## src/rtl/switch_stats_counter.sv

```systemverilog
// Per-port weighted accept/drop/deliver counters for the switch.
// Saturating live bank, snapshot shadow bank, 1-cycle registered readout.
module switch_stats_counter #(
   parameter int NUM_PORTS     = 4,
   parameter int CNT_WIDTH     = 16,
   parameter int CLEAR_ON_SNAP = 1
) (
   input  logic                                clk,
   input  logic                                rst_n,
   input  logic [NUM_PORTS-1:0]                valid_in,
   input  logic [NUM_PORTS*NUM_PORTS-1:0]      target_in,
   input  logic [NUM_PORTS-1:0]                fifo_full,
   input  logic [NUM_PORTS-1:0]                valid_out,
   input  logic                                snap_req,
   input  logic                                rd_en,
   input  logic [$clog2(NUM_PORTS)+1:0]        rd_addr,
   output logic [CNT_WIDTH-1:0]                rd_data,
   output logic                                rd_valid,
   output logic [NUM_PORTS-1:0]                sat_flag
);

   localparam int PW = $clog2(NUM_PORTS);
   localparam int W  = CNT_WIDTH;

   typedef logic [W-1:0] cnt_t;

   cnt_t        acc_q    [NUM_PORTS];
   cnt_t        drop_q   [NUM_PORTS];
   cnt_t        dlv_q    [NUM_PORTS];
   cnt_t        shadow_q [NUM_PORTS][4];
   cnt_t        status_c [NUM_PORTS];
   logic [W:0]  wt       [NUM_PORTS];
   logic [W:0]  res_acc  [NUM_PORTS];
   logic [W:0]  res_drop [NUM_PORTS];
   logic [W:0]  res_dlv  [NUM_PORTS];
   logic [W+4:0] st_ext  [NUM_PORTS];
   logic [NUM_PORTS-1:0] sat_d;
   cnt_t        rd_mux;
   logic        clr;

   assign clr = snap_req && (CLEAR_ON_SNAP != 0);

   // Bit W of the result flags an overflow; the value is clamped to all-ones.
   function automatic logic [W:0] add_sat(input cnt_t a, input logic [W:0] b);
      logic [W:0] s;
      s = {1'b0, a} + b;
      if (s[W]) s = '1;
      return s;
   endfunction

   always_comb begin
      sat_d = '0;
      for (int p = 0; p < NUM_PORTS; p++) begin
         wt[p] = (W+1)'($countones(target_in[p*NUM_PORTS +: NUM_PORTS]));
         res_acc[p] = add_sat(clr ? '0 : acc_q[p],
                              (valid_in[p] && !fifo_full[p]) ? wt[p] : '0);
         res_drop[p] = add_sat(clr ? '0 : drop_q[p],
                               (valid_in[p] && fifo_full[p]) ? wt[p] : '0);
         res_dlv[p] = add_sat(clr ? '0 : dlv_q[p], (W+1)'(valid_out[p]));
         sat_d[p] = (clr ? 1'b0 : sat_flag[p])
                  | res_acc[p][W] | res_drop[p][W] | res_dlv[p][W];
         st_ext[p] = {W'(0), sat_flag[p], 2'b00, valid_in[p], fifo_full[p]};
         status_c[p] = st_ext[p][W-1:0];
      end
   end

   // Ports beyond NUM_PORTS match no entry and read as zero.
   always_comb begin
      rd_mux = '0;
      for (int p = 0; p < NUM_PORTS; p++) begin
         if (rd_addr[PW+1:2] == PW'(p)) rd_mux = shadow_q[p][rd_addr[1:0]];
      end
   end

   always_ff @(posedge clk) begin
      if (!rst_n) begin
         for (int p = 0; p < NUM_PORTS; p++) begin
            acc_q[p]  <= '0;
            drop_q[p] <= '0;
            dlv_q[p]  <= '0;
            for (int s = 0; s < 4; s++) shadow_q[p][s] <= '0;
         end
         sat_flag <= '0;
         rd_data  <= '0;
         rd_valid <= 1'b0;
      end else begin
         for (int p = 0; p < NUM_PORTS; p++) begin
            acc_q[p]  <= res_acc[p][W-1:0];
            drop_q[p] <= res_drop[p][W-1:0];
            dlv_q[p]  <= res_dlv[p][W-1:0];
            if (snap_req) begin
               shadow_q[p][0] <= acc_q[p];
               shadow_q[p][1] <= drop_q[p];
               shadow_q[p][2] <= dlv_q[p];
               shadow_q[p][3] <= status_c[p];
            end
         end
         sat_flag <= sat_d;
         rd_valid <= rd_en;
         rd_data  <= rd_en ? rd_mux : '0;
      end
   end

endmodule

```

## config.mk

```make
export PLATFORM = ihp-sg13g2
export DESIGN_NAME = switch_stats_counter
export DESIGN_NICKNAME = d
export VERILOG_FILES = /design/src/rtl/switch_stats_counter.sv
export SDC_FILE = /design/constraint.sdc
export NUM_CORES = 1
export LEC_CHECK = 0
export ABC_AREA = 1
export BUFFER_PORTS_ARGS = -buffer_cell sg13g2_buf_2
export CELL_PAD_IN_SITES_DETAIL_PLACEMENT = 0
export CELL_PAD_IN_SITES_GLOBAL_PLACEMENT = 1
export CORE_ASPECT_RATIO = 0.75
export CORE_UTILIZATION = 30
export DETAILED_ROUTE_END_ITERATION = 10
export PLACE_DENSITY_LB_ADDON = 0.1
export SYNTH_ARGS = -nofsm -noshare
export SYNTH_HDL_FRONTEND = slang
export SYNTH_SLANG_ARGS = --single-unit
```

## constraint.sdc

```tcl
create_clock -name clk -period 3.84 [get_ports clk]
set_clock_uncertainty 0.05 [all_clocks]
set_input_delay 0.192 -clock clk [delete_from_list [all_inputs] [get_ports clk]]
set_output_delay 0.192 -clock clk [all_outputs]
set_load 0.03 [all_outputs]
```

==> impl_metrics.yaml, run 1 <==
cells_and_area:
  final_core_util_pct: 35.2
  fill_cells: 8440
  nNetsFinal: 3082
  antenna_cells: 0
  drive_gt1_share_pct: 13.7
  regArea_sq_mm: 0.0204
  fin_area_sq_mm: 0.0455
  area_growth_syn_to_layout_pct: 15.9
  multi_input_area_sq_mm: 0.0154
clock_network:
  cts_buffers: 62
  cts_tree: "built"
  cts_sinks: 417
  holdBufCountCts: 4
  clkTransAtPathRegs_ns: 0.02
  cts_buffer_depth: 3
  postCtsSetupBuffers: 0
  clock_latency_ns: 0.30
  cts_resized: 0
  cts_root_buf: "buf_16"
  htree_levels: 3
place:
  dp_hpwl_microns: 73100
  portBuffers: 56
  place_congestion: 0.460
  dpl_cell_area_sq_mm: 0.0425
routing:
  viasPerCell: 5.47
  post_drt_wl_per_cell_microns: 30.0
  ant_nets: 0
  num_vias: 16700
  wirelength_microns: 91500
  drt_iter0_drc: 721
  dr.pass1.iters: 5
  drc: 0
setup_path:
  reg2reg_depth: 26
  arrival_ns: 3.07
  crit_required_ns: 3.95
  cp_max_fo: 8
  end_kind: "flop"
  cp-start-kind: "input pin"
  criticalPathCategory: "input pin to flop"
global_routing:
  antenna_found_initial: 1
  overflow: 0
  grt_pass1_wl_microns: 135000
  grt_max_degree: 9
  grt_pass1_vias: 18100
  track_usage_pct: 7.54
pwr:
  power.density_mw_per_mm2: 223
  leakage_nw: 5420
  ir_worst_vdd_uv: 4610
sta:
  clock.fmax_mhz: 338
  setup_viol: 0
  maxSlewViolCount: 0
  report.final.hold_viol_count: 0
  drv_fanout: 0
  max_slew_margin_pct: 75.0
  final.setup.tns_ns: 0
  min_period_over_period_pct: 77.1
  rsz0062_at_grt: "false"
  worst_pin_slew_ns: 0.626
  finalCriticalPeriod_ns: 2.96
floorplan:
  ios: 57
  chipHeight_microns: 348
  die_width_microns: 453
  start_util_pct: 30.4
  taps: 0
  core.rowCount: 82
  die-area_sq_mm: 0.158
  core_sq_mm: 0.129
synth:
  syn_inst: 2478
  ys_seq_area_share_pct: 52.0
  yosys_most_used_dff: "dfrbpq_1"
  yosys_warnings: 1
  synth_cell_types: 33
  synth_seq_cells: 417
  synth.cell_area_sq_mm: 0.0393
  synth.avg_cell_area_sq_um: 15.9
hold_path:
  hold_depth: 3
  hp-class: "input pin to flop"
job:
  cap_violations: 0
outcome:
  status: "finished, final reports clean"
-- power breakdown --
group | switching, mW | internal, mW
clock network | 1.37 | 2.50
registers | 0.00964 | 5.92
logic | 0.284 | 0.0874
total | 1.67 | 8.51
-- stage by stage --
stage                     hold WS [ns]  worst slack, ns  std cells  total power [mW]
after floorplan                  0.216             1.75       2894              6.20
after global placement           0.225            0.745       2978              6.35
after detailed placement         0.229            0.610       2978              6.35
after CTS                       0.0234            0.930       3049              10.2
after global routing            0.0339            0.605       3049              10.4
final                           0.0862            0.878       3049              10.2
-- critical path: stages --
cell           delay [ns]
dlygate4sd3_1        0.35
buf_2                0.08
inv_1                0.04
nor2_1               0.10
nand3_1              0.25
nor2b_2              0.12
a21oi_2              0.10
nor2_2               0.06
nor2_2               0.05
nor3_2               0.16
nand3_1              0.24
nor3_2               0.17
nand3_1              0.21
nor3_2               0.19
nand3_1              0.42
buf_2                0.24
a21oi_1              0.08
-- kinds of logic after synthesis --
| group | share of synthesized area (%) |
|---|---|
| buffers and inverters | 8.84 |
| xor gates and xnor gates | 3.55 |
| other | 0.0185 |
| AOI/OAI and AO/OA | 15.8 |
| and+or+nand+nor | 19.8 |
| DFF | 52.0 |
-- Yosys cell counts (6+ instances only) --
cell | instances | area [sq um]
a22oi_1 | 60 | 651
nor3_1 | 15 | 136
nor4_1 | 10 | 109
a21o_1 | 10 | 127
nand2_2 | 32 | 348
buf_4 | 25 | 363
nor2b_1 | 15 | 136
xor2_1 | 32 | 464
nor2_1 | 145 | 1050
a221oi_1 | 6 | 87.1
xnor2_1 | 64 | 929
buf_1 | 121 | 878
nand2_1 | 351 | 2550
buf_2 | 7 | 63.5
inv_1 | 256 | 1390
a21oi_1 | 138 | 1250
nand3_1 | 105 | 953
buf_16 | 8 | 363
o21ai_1 | 278 | 2520
inv_2 | 32 | 232
nand2b_1 | 113 | 1030
nor2b_2 | 20 | 254
a21oi_2 | 108 | 1570
nand4_1 | 8 | 87.1
nor3_2 | 25 | 408
nor2_2 | 57 | 621
dfrbpq_1 | 417 | 20400
-- worst paths after layout --
kind | from | endpoint | slack (ns)
max | valid_in[0] | acc_q[0][1] | 0.88
max reg2reg | dlv_q[0][0] | dlv_q[0][3] | 1.15
min reg2reg | shadow_q[1][26] | shadow_q[1][26] | 0.24
min | valid_in[2] | shadow_q[2][1] | 0.09
-- placed cells by master, fill, tap and decap left out --
cell	instances
a21oi_2	108
xor2_1	32
nand2b_2	4
nand2b_1	113
buf_1	182
tiehi	417
inv_2	32
a221oi_1	6
inv_4	4
dfrbpq_1	417
inv_1	257
buf_2	66
nor4_1	10
and2_1	5
buf_4	2
nor2_2	57
xnor2_1	64
nand2_1	351
inv_8	1
a22oi_1	60
buf_16	66
nand3_1	105
nand4_1	8
a21oi_1	138
nor2b_1	15
a21o_1	10
nor2_1	145
dlygate4sd3_1	4
nor3_1	15
nor2b_2	20
nand2_2	32
nor3_2	25
o21ai_1	278
-- registers in the layout, summed over array words and instances (netlist names) --
| signal | count |
|---|---|
| drop_q | 64 |
| acc_q | 64 |
| sat_flag | 4 |
| rd_data | 16 |
| shadow_q | 204 |
| dlv_q | 64 |
| rd_valid | 1 |
-- routing by layer --
metal	GRT usage, %	wire, microns	vias up
Metal3	14.4	47100	129
Metal5	0	0	-
Metal1	-	-	9057
Metal2	15.8	43500	7493
Metal4	0	895	0
-- layout make-up --
cell class              count  area share, %
multi-input cells        1601           33.8
clock buffers              66           6.57
flip-flops and latches    417           44.9
repair buffers            254           4.42
inverters                 293           3.71
clock inverters             1         0.0120
tie cells                 417           6.65
No activity file was read; power rests on OpenSTA's default activity.
==> run 2: changes to the inputs <==
clock period = 2.9 ns   (was 3.84 ns; I/O delays follow)
==> run 2 against run 1 <==
  * Cell count rose by 1.0%
  * Wire length is 1.5% lower
  * Utilization is 0.26 points higher
  * Die area unchanged
  * Non-clock buffer count is 32 higher
  * Clock-buffer cell count unchanged
  * Combinational power increased by 32%
  * First-iteration DRC count shrank 13%
  * Global-route usage is 0.14 points lower
  * Flip-flop and latch count unchanged
==> impl_metrics.yaml, run 2 (synthesized netlist as in run 1, its figures left out) <==
outcome:
  status: "finished, final reports clean"
floorplan:
  taps: 0
  chipHeight_microns: 348
  die_width_microns: 453
  core_sq_mm: 0.129
  start_util_pct: 30.4
  die-area_sq_mm: 0.158
  core.rowCount: 82
  ios: 57
clock_network:
  cts_buffers: 62
  cts_resized: 0
  cts_tree: "built"
  cts_sinks: 417
  postCtsSetupBuffers: 0
  clock_latency_ns: 0.30
  cts_root_buf: "buf_16"
  cts_buffer_depth: 3
  clkTransAtPathRegs_ns: 0.03
  htree_levels: 3
setup_path:
  cp-start-kind: "input pin"
  end_kind: "flop"
  cp-startpoint: "fifo_full[0]"
  cp_max_fo: 8
  reg2reg_to: "dlv_q[2][3]"
  criticalPathCategory: "input pin to flop"
  cp-endpoint: "acc_q[0][1]"
  crit_required_ns: 3.01
  arrival_ns: 2.75
  r2r_start: "dlv_q[2][0]"
  reg2reg_slack_ns: 0.36
  reg2reg_depth: 23
cells_and_area:
  area_growth_syn_to_layout_pct: 16.8
  fin_area_sq_mm: 0.0459
  antenna_cells: 0
  post_layout_nonfiller_instances: 3081
  regMostFlops: "shadow_q"
  final_cell_mix: "417 x dfrbpq_1, 417 x tiehi, 351 x nand2_1"
  drive_gt1_share_pct: 14.0
  final_core_util_pct: 35.4
  largest_reg_flops: 204
  nNetsFinal: 3114
routing:
  routed-wl-metal3_microns: 46800
  dr.pass1.iters: 4
  num_vias: 16600
  drc: 0
  post_drt_wl_per_cell_microns: 29.3
  drt_iter0_drc: 630
  metal4_length_microns: 796
  ant_nets: 0
  wirelength_microns: 90100
  drt-metal2-wl_microns: 42500
  viasPerCell: 5.38
pwr:
  leakage_nw: 5400
  power.density_mw_per_mm2: 293
  ir_worst_vdd_uv: 8540
hold_path:
  hp-class: "input pin to flop"
place:
  dpl_cell_area_sq_mm: 0.0427
  portBuffers: 56
  dp_cells: 3005
  dp_hpwl_microns: 72100
  place_congestion: 0.463
  dp_worst_setup_slack_ns: 0.0590
sta:
  maxSlewViolCount: 0
  fin_ws_ns: 0.257
  setup_viol: 0
  rsz0062_at_grt: "false"
  min_period_over_period_pct: 91.2
  max_slew_margin_pct: 77.3
  worst_pin_slew_ns: 0.570
  final.setup.tns_ns: 0
  finalCriticalPeriod_ns: 2.64
  report.final.hold_viol_count: 0
  clock.fmax_mhz: 378
  drv_fanout: 0
global_routing:
  grt_pass1_wl_microns: 133000
  track_usage_pct: 7.40
  grt_max_degree: 9
  antenna_found_initial: 0
  grt_pass1_vias: 17800
  overflow: 0
job:
  cap_violations: 0
run 2: cell types whose count changed in the layout (fill, tap and decap cells not counted), sizes merged:
cell / delta
dlygate4sd3: +5
buf: +27
run 2: worst min path at each step:
| stage | cells after the start | end | slack [ns] | startpoint |
|---|---|---|---|---|
| floorplan | 2 | shadow_q[0][0] | 0.19 | fifo_full[0] |
| global placement | 2 | shadow_q[1][25] | 0.23 | shadow_q[1][25] |
| detailed placement | 2 | shadow_q[1][34] | 0.23 | shadow_q[1][34] |
| CTS | 3 | shadow_q[2][0] | 0.004 | fifo_full[2] |
| global route | 3 | shadow_q[2][0] | 0.01 | fifo_full[2] |
| finish | 3 | shadow_q[2][0] | 0.06 | fifo_full[2] |
run 2: critical path, stage by stage:
cell and delay [ns]:
dlygate4sd3_1 0.36, buf_2 0.10, nor2_1 0.12, nand3_1 0.20, nor2b_2 0.11, a21oi_2 0.11, nor2_2 0.07, nor2_2 0.06
nor3_2 0.14, nand3_1 0.15, nor3_2 0.15, nand3_1 0.22, nor3_2 0.21, nand3_1 0.23, buf_1 0.26, a21oi_1 0.10
run 2: layout make-up:
type	count	area, sq um
clock buffer	66	2990
clock inverter	1	5.44
fill	8456	83600
inverter	293	1690
multi-input combinational	1601	15400
sequential	417	20400
tie	417	3030
timing repair buffer	286	2350
run 2: timing repair:
item	CTS	global route
endpoints found under the setup margin	0	2
hold buffers	9	0
hold endpoints to repair	9	0
run 2: routing by layer:
layer | track usage [%] | part of all wire, %
Metal2 | 15.4 | 47
Metal3 | 14.2 | 52
Metal4 | 0.0131 | 0.88
Metal5 | 0 | 0.0033
run 2: power breakdown:
part	switching, mW	internal, mW
Combinational	0.367	0.124
Sequential	0.0130	7.84
Clock	1.79	3.31
run 2: metrics by stage:
| step | hold slack (ns) | power (mW) |
|---|---|---|
| after floorplan | 0.194 | 8.21 |
| after global placement | 0.229 | 8.40 |
| after detailed placement | 0.232 | 8.40 |
| after CTS | 0.00398 | 13.5 |
| after global routing | 0.0107 | 13.8 |
| final | 0.0626 | 13.4 |
==> run 3: changes to the inputs <==
ABC_AREA = unset   (was 1)
==> run 3 against run 2 <==
  * Clock-buffer cell count did not move
  * Total power rose by 1.3%
  * Flip-flop and latch count did not move
  * Area after synthesis rose by 8.5%
  * Hold slack got worse by 0.0042 ns
  * Wire length rose by 13%
  * Worst setup slack improved by 0.77 ns
  * Critical path depth fell by 8
  * Synthesized cell count rose by 11%
==> impl_metrics.yaml, run 3 <==
synth:
  synth_top_cell_by_area: "dfrbpq_1"
  ys_seq_area_share_pct: 47.9
  syn_inst: 2752
  netlist.area_leader.share_pct: 47.9
  yosysMostFrequentCell: "nand2_1"
  synthTopCellsByArea: "dfrbpq_1 48%, nand2_1 9.0%, a21oi_1 8.6%, buf_1 4.1%, mux4_1 2.7%"
  yosys_most_used_dff: "dfrbpq_1"
  synth_cell_types: 36
  synth_seq_cells: 417
  yosys_warnings: 1
  synth.avg_cell_area_sq_um: 15.5
  synth.cell_area_sq_mm: 0.0426
  synthTopCellsByCount: "528 x nand2_1, 417 x dfrbpq_1, 406 x a21oi_1"
routing:
  num_vias: 18900
  drt-metal2-wl_microns: 47100
  dr.pass1.iters: 7
  viasPerCell: 5.95
  routed-wl-metal3_microns: 54100
  drc: 0
  metal4_length_microns: 981
  wirelength_microns: 102000
  drt_iter0_drc: 666
  ant_nets: 0
  post_drt_wl_per_cell_microns: 32.1
place:
  dp_hpwl_microns: 81900
  place_congestion: 0.464
  dpl_cell_area_sq_mm: 0.0449
  dp_worst_setup_slack_ns: 0.860
  portBuffers: 56
outcome:
  status: "finished, final reports clean"
cells_and_area:
  nNetsFinal: 3217
  final_common_cell: "nand2_1"
  area_growth_syn_to_layout_pct: 12.8
  drive_gt1_share_pct: 4.99
  fill_cells: 9294
  multi_input_area_sq_mm: 0.0188
  regMostFlops: "shadow_q"
  final_cell_mix: "528 x nand2_1, 417 x dfrbpq_1, 417 x tiehi"
  largest_reg_flops: 204
  regArea_sq_mm: 0.0204
  antenna_cells: 0
  fin_area_sq_mm: 0.0481
global_routing:
  busiest_layer: "Metal2"
  grt_pass1_wl_microns: 152000
  track_usage_pct: 7.75
  grt_max_degree: 9
  antenna_found_initial: 3
  overflow: 0
  metal3_usage_pct: 15.0
  metal4_usage_pct: 0
  grt_use_metal2_pct: 16.0
  grt_pass1_vias: 20100
setup_path:
  crit_required_ns: 3.04
  cp-endpoint: "acc_q[3][13]"
  max_stage_delay_ns: 0.50
  reg2reg_slack_ns: 1.09
  end_kind: "flop"
  reg2reg_depth: 6
  cp-start-kind: "input pin"
  cp_num_cells: 8
  r2r_start: "acc_q[3][3]"
  cpMaxStageDelayCell: "nor3_1"
  cp-startpoint: "fifo_full[3]"
  cp_max_fo: 8
  path_buf_inv: 2
  criticalPathCategory: "input pin to flop"
  crit_chain: "dlygate4sd3_1 > buf_2 > nand2b_1 > nor4_1 > a221oi_1 > nor3_1 > nand4_1 > and3_1"
  reg2reg_to: "acc_q[3][13]"
  cp_top_family: "simple AND/OR/NAND/NOR gates"
  arrival_ns: 2.01
pwr:
  leakage_nw: 5980
  power.density_mw_per_mm2: 283
  ir_worst_vdd_uv: 4440
sta:
  rsz0062_at_grt: "false"
  worst_pin_slew_ns: 0.855
  drv_fanout: 0
  setup_viol: 0
  clock.fmax_mhz: 533
  report.final.hold_viol_count: 0
  max_slew_margin_pct: 65.9
  finalCriticalPeriod_ns: 1.87
  min_period_over_period_pct: 64.6
  fin_ws_ns: 1.03
  maxSlewViolCount: 0
  final.setup.tns_ns: 0
clock_network:
  clock_latency_ns: 0.30
  cts_sinks: 417
  cts_tree: "built"
  cts_buffer_depth: 3
  postCtsSetupBuffers: 0
  cts_root_buf: "buf_16"
  htree_levels: 3
  clkTransAtPathRegs_ns: 0.03
  cts_buffers: 62
floorplan:
  core.rowCount: 86
  ios: 57
  taps: 0
  die-area_sq_mm: 0.170
  core_sq_mm: 0.141
  start_util_pct: 30.2
  die_width_microns: 470
  chipHeight_microns: 361
job:
  cap_violations: 0
hold_path:
  hp-class: "input pin to flop"
[run 3: cell types whose count changed in the layout (fill, tap and decap cells not counted), sizes merged, moves of 41 or more]
cell    delta
nor2      -77
nand2b    -88
nand2    +147
o21ai    -164
a21oi    +160
and2      +56
nor3      +41
inv      -206
[run 3: cell type report]
class,count,area share (%)
multi-input combinational,1901,39.1
inverter,87,0.989
clock inverter,1,0.0113
tie,417,6.29
clock buffer,66,6.23
sequential,417,42.5
timing repair buffer,295,4.90
[run 3: tightest hold or removal path: stages]
cell,delay [ns]
buf_2,0.08
xnor2_1,0.08
a21oi_1,0.05
[run 3: per-stage QoR]
stage	hold WS [ns]	instances	total power, mW	util (%)
final	0.0584	3184	13.6	34.0
after global placement	0.236	3109	8.53	31.8
after CTS	0.0205	3184	13.7	34.0
after global routing	0.0299	3184	14.0	34.0
after floorplan	0.201	3168	8.36	-
after detailed placement	0.241	3109	8.53	31.8
[run 3: kinds of logic (layout without fill, tap and decap cells)]
family / count (synthesis) / in the layout / synth area share, %
other: 1 / 417 / 0.0170
AO/OA/AOI/OAI: 604 / 604 / 13.5
buffers and inverters: 433 / 449 / 7.99
multiplexers: 62 / 62 / 4.04
AND/OR/NAND/NOR: 1128 / 1128 / 22.9
XOR/XNOR: 107 / 107 / 3.64
flip-flops: 417 / 417 / 47.9
[run 3: worst min-delay path by stage]
stage	from	to	depth (start not counted)
final	valid_out[2]	dlv_q[2][0]	3
after global routing	valid_out[2]	dlv_q[2][0]	3
after CTS	valid_out[2]	dlv_q[2][0]	3
after detailed placement	shadow_q[2][31]	shadow_q[2][31]	2
after global placement	shadow_q[2][31]	shadow_q[2][31]	2
after floorplan	fifo_full[0]	shadow_q[0][0]	2
[run 3: power breakdown]
| group | internal (mW) | switching (mW) |
|---|---|---|
| Sequential | 7.84 | 0.0347 |
| Combinational | 0.192 | 0.407 |
| Clock | 3.31 | 1.83 |
| Total | 11.3 | 2.27 |
[run 3: routing by layer]
layer	vias up	part of all wire [%]
Metal1	10000	-
Metal2	8705	46
Metal3	184	53
Metal4	2	0.96
Metal5	-	0.014
[run 3: timing repair]
item                                   CTS  global route
hold buffers                             8             0
endpoints found under the hold margin    8             0
gates resized for setup                  0             0
